<file path="src/rtl/cordic_pass_ctrl.sv">
// Sequences one neuron evaluation through the shared CORDIC datapath:
// a linear MAC pass, then an optional hyperbolic activation pass seeded from the seed latch.
module cordic_pass_ctrl #(
    parameter int unsigned WIDTH     = 15,
    parameter int unsigned ITER_LAST = 10,
    parameter int unsigned REPEAT_IT = 4
) (
    input  logic             clk,
    input  logic             reset,
    input  logic             start,
    input  logic             af_req,
    input  logic [WIDTH:0]   x_in,
    input  logic [WIDTH:0]   y_in,
    input  logic [WIDTH:0]   z_in,
    input  logic [WIDTH:0]   Xout,
    input  logic [WIDTH:0]   Yout,
    input  logic [WIDTH:0]   Zout,
    input  logic [WIDTH:0]   X_H,
    input  logic [WIDTH:0]   Y_H,
    input  logic [WIDTH:0]   Z_H,
    output logic [WIDTH:0]   X0,
    output logic [WIDTH:0]   Y0,
    output logic [WIDTH:0]   Z0,
    output logic             load,
    output logic             mode,
    output logic [3:0]       i,
    output logic             af_en,
    output logic             busy,
    output logic             done,
    output logic [WIDTH:0]   res_x,
    output logic [WIDTH:0]   res_y
);

    localparam logic [3:0] I_LAST = 4'(ITER_LAST);
    localparam logic [3:0] I_REP  = 4'(REPEAT_IT);

    typedef enum logic [2:0] {
        S_IDLE,
        S_LOAD1,
        S_RUN1,
        S_HANDOFF,
        S_LOAD2,
        S_RUN2,
        S_DONE
    } state_t;

    state_t         state_q, state_nx;
    logic           af_req_q, af_req_nx;
    logic           rep_q, rep_nx;
    logic [WIDTH:0] x0_nx, y0_nx, z0_nx, res_x_nx, res_y_nx;
    logic [3:0]     i_nx;
    logic           load_nx, mode_nx, af_en_nx, busy_nx, done_nx;

    // Zout is not needed for results; only X/Y leave this block.
    logic           unused_zout;
    assign unused_zout = ^Zout;

    // State and registered outputs
    always_ff @(posedge clk) begin
        if (reset) begin
            state_q  <= S_IDLE;
            af_req_q <= 1'b0;
            rep_q    <= 1'b0;
            X0       <= '0;
            Y0       <= '0;
            Z0       <= '0;
            load     <= 1'b0;
            mode     <= 1'b0;
            i        <= '0;
            af_en    <= 1'b0;
            busy     <= 1'b0;
            done     <= 1'b0;
            res_x    <= '0;
            res_y    <= '0;
        end else begin
            state_q  <= state_nx;
            af_req_q <= af_req_nx;
            rep_q    <= rep_nx;
            X0       <= x0_nx;
            Y0       <= y0_nx;
            Z0       <= z0_nx;
            load     <= load_nx;
            mode     <= mode_nx;
            i        <= i_nx;
            af_en    <= af_en_nx;
            busy     <= busy_nx;
            done     <= done_nx;
            res_x    <= res_x_nx;
            res_y    <= res_y_nx;
        end
    end

    // Next state and next output values
    always_comb begin
        state_nx  = state_q;
        af_req_nx = af_req_q;
        rep_nx    = rep_q;
        x0_nx     = X0;
        y0_nx     = Y0;
        z0_nx     = Z0;
        i_nx      = i;
        res_x_nx  = res_x;
        res_y_nx  = res_y;

        case (state_q)
            S_IDLE: begin
                if (start) begin
                    state_nx  = S_LOAD1;
                    x0_nx     = x_in;
                    y0_nx     = y_in;
                    z0_nx     = z_in;
                    af_req_nx = af_req;
                    i_nx      = '0;
                end
            end
            S_LOAD1: state_nx = S_RUN1;
            S_RUN1: begin
                if (i == I_LAST) begin
                    if (af_req_q) begin
                        state_nx = S_HANDOFF;
                    end else begin
                        state_nx = S_DONE;
                        res_x_nx = Xout;
                        res_y_nx = Yout;
                    end
                end else begin
                    i_nx = i + 4'd1;
                end
            end
            S_HANDOFF: begin
                state_nx = S_LOAD2;
                x0_nx    = X_H;
                y0_nx    = Y_H;
                z0_nx    = Z_H;
                i_nx     = 4'd1;
                rep_nx   = 1'b0;
            end
            S_LOAD2: state_nx = S_RUN2;
            S_RUN2: begin
                // Hyperbolic convergence needs the repeat index executed twice
                if (i == I_REP && !rep_q) begin
                    rep_nx = 1'b1;
                end else if (i == I_LAST) begin
                    state_nx = S_DONE;
                    res_x_nx = Xout;
                    res_y_nx = Yout;
                end else begin
                    i_nx = i + 4'd1;
                end
            end
            S_DONE:  state_nx = S_IDLE;
            default: state_nx = S_IDLE;
        endcase

        load_nx  = (state_nx == S_LOAD1) || (state_nx == S_LOAD2);
        mode_nx  = (state_nx == S_LOAD2) || (state_nx == S_RUN2);
        af_en_nx = (state_nx == S_RUN1) && (i_nx == I_LAST) && af_req_q;
        busy_nx  = (state_nx != S_IDLE);
        done_nx  = (state_nx == S_DONE);
    end

endmodule

</file>
<file path="config.mk">
export PLATFORM = asap7
export DESIGN_NAME = cordic_pass_ctrl
export DESIGN_NICKNAME = d
export VERILOG_FILES = /design/src/rtl/cordic_pass_ctrl.sv
export SDC_FILE = /design/constraint.sdc
export NUM_CORES = 1
export LEC_CHECK = 0
export BUFFER_PORTS_ARGS = -buffer_cell BUFx3_ASAP7_75t_R
export CAP_MARGIN = 5
export CORE_MARGIN = 3
export CORE_UTILIZATION = 44
export CORNER = TC
export DETAILED_ROUTE_END_ITERATION = 12
export HOLD_SLACK_MARGIN = 2.0
export PLACE_DENSITY = 0.8
export SYNTH_ARGS = -nofsm -noshare
export SYNTH_HDL_FRONTEND = slang
export SYNTH_SLANG_ARGS = --single-unit
</file>
<file path="constraint.sdc">
# times in ps, capacitances in fF
create_clock -name clk -period 270 [get_ports clk]
set_clock_uncertainty 15 [all_clocks]
set_input_delay 13.5 -clock clk [delete_from_list [all_inputs] [get_ports clk]]
set_output_delay 13.5 -clock clk [all_outputs]
set_load 0.5 [all_outputs]
</file>
==> impl_metrics.ini, run 1 <==
[power_and_ir_drop]
pwr-share-comb_pct = 33.1
power_w = 0.00107
swShare_pct = 26.9
leakage_nw = 125
powerDensity_mw_per_mm2 = 9250
ir_worst_vdd_uv = 3720
pwr-share-seq_pct = 42.8
intPower_w = 0.000785
p_switching_w = 0.000288
pwr-share-clk_pct = 24.1

[sta]
worst_slack_ps = -15.4
holdWs_ps = 9.89
relSlewSlack_pct = 63.5
max_freq_mhz = 3500
final.min_clock_period_ps = 285
rsz0062_at_grt = true
slew_viol_final = 0
tightest_slew_ps = 117
setup_viol = 80
period_share_pct = 106
hold_viol_final = 0

[finish]
layout_commonest_cell = BUFx2
drive_above_1_share_pct = 70.2
mostFrequentLayoutCells = BUFx2, BUFx3, INVx1
syn_to_final_growth_pct = 75.1
instances_no_fill = 1179
fillCellCount = 539
nets = 1235
num_antenna_cells = 0

[logic_synthesis]
synthCells = 546
mappedNetlistArea_um2 = 66.3
synth_nets = 694
yosys_warnings = 1
seq_area_frac_synth_pct = 41.3
yosysTopAreaCellShare_pct = 41.3
syn_area_per_cell_um2 = 0.121
synth_seq_cells = 94
synth_largest_area_cell = DFFHQNx1
synth_cell_types = 29
synth_area_leaders = DFFHQNx1, OA211x2, NAND2x1

[die]
rows = 44
start_util_pct = 45.7
die_h_um = 18.3
ioPinCount = 237
die_area_um2 = 334
fp.dieW_um = 18.3
core_area_um2 = 145

[critical_path]
crit_buf_inv = 3
cp_top_family = compound AO/OA/AOI/OAI gates
critPathMaxFanout = 37
critPathLaunchType = flip-flop
cp.required_ps = 308
crit_type = flip-flop to flip-flop
path_cells = BUFx6f > OR3x2 > BUFx12f > OA211x2 > INVx1 > OA211x2
crit_path_top_delay_cell = DFFHQNx1
crit_top_cell = OA211x2
endpoint_kind = flip-flop
crit_arrival_ps = 323
slowest_delay_ps = 61

[placement]
numPortBuffers = 220
place_inst = 850
dp_hpwl_um = 1720
gp_congestion = 0.565
pre_cts_ws_ps = -17.9

[global_routing]
grt_max_degree = 49
grt_first_pass_wirelength_um = 3670
grt_overflow = 0
grtUsageTotal_pct = 8.65
grt_pass1_vias = 6532

[clock_tree]
clkTransAtPathRegs_ps = 29
root_buffer = BUFx4
cts_buffers = 9
cts.sink_count = 94
cts_tree = done
htreeDepth = 3
clk_latency_ps = 66
clockBufferDepth = 2

[drt]
drt-total-wl_um = 2910
viasPerCell = 6.42
drt-initial-drc-count = 166
ant_nets = 0
route.detailed.wl_per_inst_um = 2.47
vias = 7566
drt_pre_antenna_iters = 4
drcViolationCount = 0

[run]
maxCapViolations = 0

[hold_path]
hold_path_class = input port to flip-flop

[status]
violations = negative setup slack
status = finished with violations
## cell usage after synthesis
| cell | count |
|---|---|
| INVx1 | 138 |
| OA211x2 | 130 |
| DFFHQNx1 | 94 |
| NAND2x1 | 82 |
| BUFx2 | 28 |
| OR3x1 | 6 |
| AND2x2 | 5 |
| AND3x1 | 5 |
| AO21x1 | 5 |
| BUFx12f | 5 |
| BUFx6f | 5 |
| OA21x2 | 5 |
| AND4x1 | 4 |
| AOI21x1 | 4 |
| NOR2x1 | 4 |
| OAI21x1 | 4 |
| BUFx3 | 3 |
| INVx2 | 3 |
| OR4x1 | 3 |
| AOI211x1 | 2 |
| OR2x2 | 2 |
| XNOR2x2 | 2 |
| AND5x1 | 1 |
| AO32x1 | 1 |
| BUFx4f | 1 |
| INVx6 | 1 |
| OAI22x1 | 1 |
| OR3x2 | 1 |
| OR4x2 | 1 |
## logic make-up (layout without fill, tap and decap cells)
| kind of cell | after synthesis | in the layout | synth area share [%] |
|---|---|---|---|
| compound gates | 152 | 152 | 26.6 |
| xor+xnor | 2 | 2 | 0.484 |
| buf+inv | 184 | 728 | 16.3 |
| flops | 94 | 94 | 41.3 |
| simple gates | 114 | 115 | 15.3 |
## power by group through the flow
stage | combinational [W] | clock, W | sequential, W
floorplan | 0.000156 | 0 | 0.000474
global placement | 0.000248 | 0 | 0.000475
detailed placement | 0.000251 | 0 | 0.000476
CTS | 0.000309 | 0.000260 | 0.000458
global route | 0.000369 | 0.000271 | 0.000460
finish | 0.000355 | 0.000259 | 0.000459
## worst paths after layout
path / from / slack, ps / cells after the start / end
worst min-delay path: Z_H[3] / 10 / 5 / Z0[3]
worst max-delay path: state_q[1] / -15 / 6 / Z0[1]
worst min register to register: rep_q / 54 / 2 / rep_q
worst max register to register: state_q[1] / -15 / 6 / Z0[1]
## registers in the layout (all words and copies together) (netlist names), 3 cells and up
| name | flops |
|---|---|
| Y0 | 16 |
| state_q | 3 |
| i | 4 |
| X0 | 16 |
| res_x | 16 |
| res_y | 16 |
| Z0 | 16 |
## per-layer routing
metal | vias up | wire (µm) | GRT usage [%]
M1 | 2857 | - | -
M2 | 3858 | 886 | 16.8
M3 | 686 | 1400 | 16.6
M4 | 161 | 381 | 4.21
M5 | 2 | 245 | 4.79
M6 | 2 | 0 | 0
M7 | - | 0 | 0
## per-stage QoR
stage,util [%],TNS [ps],instance area [µm²]
finish,80.1,-567,116
global route,80.1,-929,116
CTS,72.3,-180,105
detailed placement,60.6,-971,87.8
global placement,60.6,-712,87.8
floorplan,-,-1327,66.8
## what timing repair did
item / CTS / global route
hold buffers: 177 / 119
resized for setup: 23 / 42
setup buffers: 4 / 0
pin swaps: 7 / 4
hold endpoints to repair: 91 / 74
endpoints found under the setup margin: 81 / 84
cloned: 10 / 4
## worst min-delay path, stage by stage
cell and delay, ps:
BUFx2 15, BUFx2 17, BUFx3 16, BUFx2 17
OA211x2 30
## layout make-up
| class | instances | area, µm² | area share [%] |
|---|---|---|---|
| flip-flops and latches | 94 | 27.4 | 23.6 |
| clock inverters | 1 | 0.102 | 0.0879 |
| repair buffers | 571 | 48.1 | 41.4 |
| clock buffers | 14 | 1.72 | 1.48 |
| well taps | 88 | 2.57 | 2.21 |
| inverters | 142 | 6.36 | 5.48 |
| multi-input cells | 269 | 29.9 | 25.7 |
Power figures use the tool's default switching activity.
==> run 2, diff against run 1 <==
--- a/config.mk
+++ b/config.mk
@@ -8,11 +8,12 @@
 export BUFFER_PORTS_ARGS = -buffer_cell BUFx3_ASAP7_75t_R
 export CAP_MARGIN = 5
 export CORE_MARGIN = 3
-export CORE_UTILIZATION = 44
+export CORE_UTILIZATION = 45
 export CORNER = TC
+export CTS_BUF_LIST = BUFx4_ASAP7_75t_R BUFx8_ASAP7_75t_R
 export DETAILED_ROUTE_END_ITERATION = 12
 export HOLD_SLACK_MARGIN = 2.0
-export PLACE_DENSITY = 0.8
+export PLACE_DENSITY = 0.82
 export SYNTH_ARGS = -nofsm -noshare
 export SYNTH_HDL_FRONTEND = slang
 export SYNTH_SLANG_ARGS = --single-unit
==> run 2 against run 1 <==
The run still ends with negative setup slack unresolved. Cell area up 1.8%. Count of clock-buffer cells in the layout fell by 5. Register-to-register slack got worse by 7 ps. Flip-flop and latch count unchanged. Sequential power about the same. Power down 1.6%. Global-route usage grew 0.65 points.
==> impl_metrics.ini, run 2 (synthesized netlist as in run 1, its figures left out) <==
[die]
core_area_um2 = 144
die_h_um = 18.1
ioPinCount = 237
die_area_um2 = 329
rows = 44
start_util_pct = 46.2
fp.dieW_um = 18.1

[sta]
rsz0062_at_grt = true
slew_viol_final = 0
max_freq_mhz = 3420
worst_slack_ps = -22.0
holdWs_ps = 9.55
relSlewSlack_pct = 70.0
setup_viol = 81
period_share_pct = 108
tightest_slew_ps = 96.1
final.min_clock_period_ps = 292
hold_viol_final = 0

[hold_path]
holdPathStages = 5
hold_path_class = input port to flip-flop
holdPathEnd = res_y[13]
hp-start = Yout[13]

[drt]
drt_pre_antenna_iters = 4
drt-initial-drc-count = 142
viasPerCell = 6.52
drcViolationCount = 0
vias = 7752
drt-total-wl_um = 3020
ant_nets = 0
route.detailed.wl_per_inst_um = 2.54

[power_and_ir_drop]
p_switching_w = 0.000306
power_w = 0.00106
pwr-share-comb_pct = 35.1
intPower_w = 0.000751
swShare_pct = 28.9
pwr-share-clk_pct = 21.4
leakage_nw = 129
ir_worst_vdd_uv = 4350
powerDensity_mw_per_mm2 = 8940
pwr-share-seq_pct = 43.5

[run]
maxCapViolations = 0

[finish]
nets = 1244
num_antenna_cells = 0
instances_no_fill = 1189
mostFrequentLayoutCells = BUFx2, BUFx3, INVx1
drive_above_1_share_pct = 71.0
layout_commonest_cell = BUFx2
syn_to_final_growth_pct = 78.1

[critical_path]
critPathLaunchType = flip-flop
rr_startpoint = state_q[1]
critPathMaxFanout = 22
r2r_end = X0[5]
crit_arrival_ps = 333
cp.required_ps = 311
r2r_slack_ps = -22
crit_type = flip-flop to flip-flop
worstRegToRegCells = 8
endpoint_kind = flip-flop

[clock_tree]
htreeDepth = 3
cts_buffers = 9
cts.sink_count = 94
root_buffer = BUFx4
clockBufferDepth = 2
cts_tree = done
clkTransAtPathRegs_ps = 30
clk_latency_ps = 67

[placement]
pre_cts_ws_ps = -20.1
gp_congestion = 0.564
dp_hpwl_um = 1690
numPortBuffers = 220
place_inst = 847

[global_routing]
grtUsageTotal_pct = 9.30
grt_overflow = 0
grt_max_degree = 48
grt_first_pass_wirelength_um = 3790
grt_pass1_vias = 6764

[status]
violations = negative setup slack
status = finished with violations
-- run 2: changes by cell type in the layout (fill, tap and decap cells not counted), moves of 3 or more --
cell | before | now
BUFx3 | 247 | 252
NAND2x2 | 25 | 29
INVx3 | 0 | 3
BUFx2 | 301 | 298
NAND2x1 | 57 | 53
BUFx16f | 0 | 3
INVx2 | 5 | 8
-- run 2: how the worst max path moves through the flow --
stage | startpoint | endpoint
2_1_floorplan | state_q[2] | res_x[10]
3_3_place_gp | state_q[1] | X0[13]
3_5_place_dp | state_q[1] | Y0[15]
4_1_cts | state_q[1] | X0[5]
5_1_grt | state_q[1] | Z0[11]
6_report | state_q[1] | X0[5]
-- run 2: cell type report --
class / count / area [µm²]
clock buffer: 9 / 0.919
clock inverter: 7 / 0.787
fill: 501 / 25.6
inverter: 142 / 6.39
multi-input combinational: 269 / 30.1
sequential: 94 / 27.4
tap: 88 / 2.57
timing repair buffer: 580 / 50.0
-- run 2: metal layers --
layer	global-route usage, %	vias to the layer above	wire [µm]
M6	0	0	0
M1	-	2876	-
M3	18.5	662	1450
M5	4.87	0	284
M7	0	-	0
M2	17.4	4034	891
M4	4.72	180	396
-- run 2: power by group through the flow --
| stage | registers, W | logic [W] | clock network [W] |
|---|---|---|---|
| 2_1_floorplan | 0.000474 | 0.000156 | 0 |
| 3_3_place_gp | 0.000476 | 0.000248 | 0 |
| 4_1_cts | 0.000458 | 0.000328 | 0.000226 |
| 3_5_place_dp | 0.000476 | 0.000251 | 0 |
| 6_report | 0.000460 | 0.000371 | 0.000226 |
| 5_1_grt | 0.000461 | 0.000383 | 0.000237 |
-- run 2: per-stage QoR --
step / util (%) / area (µm²) / setup TNS (ps)
detailed placement: 61.0 / 87.6 / -1122
finish: 82.2 / 118 / -1082
global placement: 61.0 / 87.6 / -915
CTS: 75.0 / 108 / -698
global route: 82.2 / 118 / -1516
floorplan: - / 66.8 / -1327
-- run 2: critical path, cell delays in order (launching register included) --
cell,delay (ps)
DFFHQNx1,58
BUFx6f,23
AND4x2,41
BUFx6f,24
BUFx6f,28
NAND2x1,11
OA211x2,38
INVx1,10
OA211x2,28
-- run 2: repair_timing --
item                                   in CTS  in global routing
resized for setup                          47                 23
setup endpoints to repair                  82                 84
cloned                                     16                  1
hold buffers                              178                119
pin swaps                                   8                  9
setup buffers                               9                  3
endpoints found under the hold margin      91                 75
==> run 3, diff against run 2 <==
--- a/config.mk
+++ b/config.mk
@@ -5,15 +5,16 @@
 export SDC_FILE = /design/constraint.sdc
 export NUM_CORES = 1
 export LEC_CHECK = 0
+export ABC_AREA = 1
 export BUFFER_PORTS_ARGS = -buffer_cell BUFx3_ASAP7_75t_R
 export CAP_MARGIN = 5
 export CORE_MARGIN = 3
-export CORE_UTILIZATION = 45
+export CORE_UTILIZATION = 46
 export CORNER = TC
 export CTS_BUF_LIST = BUFx4_ASAP7_75t_R BUFx8_ASAP7_75t_R
 export DETAILED_ROUTE_END_ITERATION = 12
 export HOLD_SLACK_MARGIN = 2.0
-export PLACE_DENSITY = 0.82
+export PLACE_DENSITY = 0.81
 export SYNTH_ARGS = -nofsm -noshare
 export SYNTH_HDL_FRONTEND = slang
 export SYNTH_SLANG_ARGS = --single-unit
==> run 3 against run 2 <==
The run still ends with negative setup slack unresolved. Die area increased by 7.0%. First-iteration DRC count shrank 11%. Area after synthesis increased by 13%. Cell count increased by 1.9%. Sequential share of layout area shrank 1.2 points. Global-route usage down 0.37 points. Synthesized cell count up 9.3%. Via count down 2.9%. Core utilization shrank 3.3 points. Hold slack got worse by 4.5 ps. Critical path depth increased by 1. Flip-flop and latch count is the same. Critical path type unchanged. Largest power group unchanged.
==> impl_metrics.ini, run 3 <==
[drt]
vias = 7529
viasPerCell = 6.21
drt-total-wl_um = 3040
route.detailed.wl_per_inst_um = 2.50
drt_pre_antenna_iters = 4
drt-initial-drc-count = 127
ant_nets = 0
drcViolationCount = 0

[finish]
layout_commonest_cell = BUFx2
drive_above_1_share_pct = 69.6
nets = 1264
final_core_util_pct = 78.9
register_area_um2 = 27.4
mostFrequentLayoutCells = BUFx2, BUFx3, INVx1
instances_no_fill = 1212
syn_to_final_growth_pct = 66.5
design_area_um2 = 125
num_antenna_cells = 0
fillCellCount = 575
multi_input_area_um2 = 41.0

[power_and_ir_drop]
pwr-share-seq_pct = 43.2
power_w = 0.00112
powerDensity_mw_per_mm2 = 8940
p_switching_w = 0.000341
pwr-share-comb_pct = 37.2
swShare_pct = 30.6
leakage_nw = 135
intPower_w = 0.000775
ir_worst_vdd_uv = 3820
pwr-share-clk_pct = 19.5

[placement]
place_area_um2 = 96.5
place_inst = 902
dp_hpwl_um = 1790
numPortBuffers = 220
gp_congestion = 0.553

[logic_synthesis]
ys.flop_type = DFFHQNx1
seq_area_frac_synth_pct = 36.5
synth_compound_area_share_pct = 20.9
yosysMostFrequentCell = INVx1
synth_area_leaders = DFFHQNx1, AND2x2, OA211x2
yosys_warnings = 1
syn_area_per_cell_um2 = 0.126
yosysTopAreaCellShare_pct = 36.5
synth_nets = 745
synthCells = 597
synth_seq_cells = 94
synth_largest_area_cell = DFFHQNx1
mappedNetlistArea_um2 = 75.0
yosys.area_share.simple_pct = 30.6
synth_adder_area_share_pct = 0
async_flop_share_pct = 0
synth-xor-area-share_pct = 0.214
ys_top_cells_by_count = INVx1, DFFHQNx1, AND2x2
synth_cell_types = 29
synth_comb_area_leader = simple AND/OR/NAND/NOR gates

[sta]
worst_slack_ps = -41.9
rsz0062_at_grt = true
slew_viol_final = 0
relSlewSlack_pct = 62.8
tns_ps = -2176
max_freq_mhz = 3210
tightest_slew_ps = 119
setup_viol = 86
period_share_pct = 116
final.min_clock_period_ps = 312
hold_viol_final = 0

[critical_path]
critPathLaunchType = flip-flop
critPathMaxFanout = 10
cp.required_ps = 309
crit_arrival_ps = 351
crit_path_top_delay_cell = DFFHQNx2
path_cells = NAND2x2 > NOR2x2 > NAND2x1 > INVx1 > AO21x2 > NAND2x2 > BUFx6f > OAI21x1 > NOR2x2
endpoint_kind = flip-flop
slowest_delay_ps = 79
crit_type = flip-flop to flip-flop

[clock_tree]
clk_latency_ps = 66
cts.sink_count = 94
clkTransAtPathRegs_ps = 30
clockBufferDepth = 2
cts_buffers = 9
htreeDepth = 3
cts_tree = done
root_buffer = BUFx4

[global_routing]
grt_overflow = 0
grt_busiest_layer = M3
gr-usage-m2_pct = 14.7
grt_first_pass_wirelength_um = 3870
grt_max_degree = 49
use_m4_pct = 2.74
use_m3_pct = 19.6
grtUsageTotal_pct = 8.94
grt_pass1_vias = 7058

[die]
fp.dieW_um = 18.8
ioPinCount = 237
rows = 46
die_area_um2 = 352
die_h_um = 18.8
start_util_pct = 47.4
core_area_um2 = 158

[status]
violations = negative setup slack
status = finished with violations

[hold_path]
hold_path_class = input port to flip-flop

[run]
maxCapViolations = 0
run 3: cell count changes in the layout (fill, tap and decap cells not counted), sizes merged, moves of 7 or more:
| cell | delta |
|---|---|
| AND2 | +83 |
| OA211 | -81 |
| NOR2 | +48 |
| AO21 | +47 |
| INV | -40 |
| BUF | -35 |
| OAI21 | +35 |
| NAND2 | -16 |
| OR3 | -7 |
run 3: worst max-delay path, delay by kind of cell, from the launching register on:
kind                   cells  cell delay, ps
DFF                        1              79
AOI/OAI and AO/OA          2              52
and+or+nand+nor            5             109
buffers and inverters      2              42
run 3: cells by family (layout without fill, tap and decap cells):
group | after synthesis | count (layout)
XOR/XNOR | 1 | 1
buffers and inverters | 141 | 662
AO/OA/AOI/OAI | 147 | 147
flip-flops | 94 | 94
AND/OR/NAND/NOR | 214 | 216
run 3: path summary, 6_finish.rpt:
check | start | endpoint | slack (ps) | cells after the start
worst max register to register | state_q[2] | res_y[1] | -42 | 9
worst max-delay path | state_q[2] | res_y[1] | -42 | 9
worst min register to register | res_y[13] | res_y[13] | 52 | 2
worst min-delay path | Yout[4] | res_y[4] | 5 | 6
run 3: metal layers:
layer  vias to the layer above  wire length, µm
M1                        2896                -
M2                        3850              835
M3                         586             1590
M4                         197              275
M5                           0              337
M6                           0                0
M7                           -                0
run 3: repair_timing:
| item | in CTS | in global routing |
|---|---|---|
| hold buffers | 188 | 73 |
| endpoints found under the setup margin | 85 | 87 |
| gates resized for setup | 54 | 30 |
| endpoints found under the hold margin | 89 | 71 |
| gates cloned | 13 | 5 |
| setup buffers | 7 | 9 |
| pin swaps | 9 | 34 |
run 3: power groups by stage:
stage / Combinational, W / Sequential [W] / Clock (W)
finish: 0.000416 / 0.000482 / 0.000218
global route: 0.000429 / 0.000484 / 0.000230
CTS: 0.000381 / 0.000480 / 0.000215
detailed placement: 0.000275 / 0.000494 / 0
global placement: 0.000272 / 0.000493 / 0
floorplan: 0.000165 / 0.000492 / 0
run 3: layout make-up:
type	instances	share of cell area (%)
repair buffers	545	38.2
inverters	102	3.74
multi-input cells	364	32.8
well taps	92	2.15
clock inverters	6	0.374
flip-flops and latches	94	22.0
clock buffers	9	0.735
run 3: through the flow:
step	hold slack (ps)	setup slack, ps
2_1_floorplan	6.04	-31.6
3_3_place_gp	23.0	-31.3
3_5_place_dp	22.6	-37.1
4_1_cts	-16.2	-35.3
5_1_grt	0.993	-48.6
6_report	5.03	-41.9
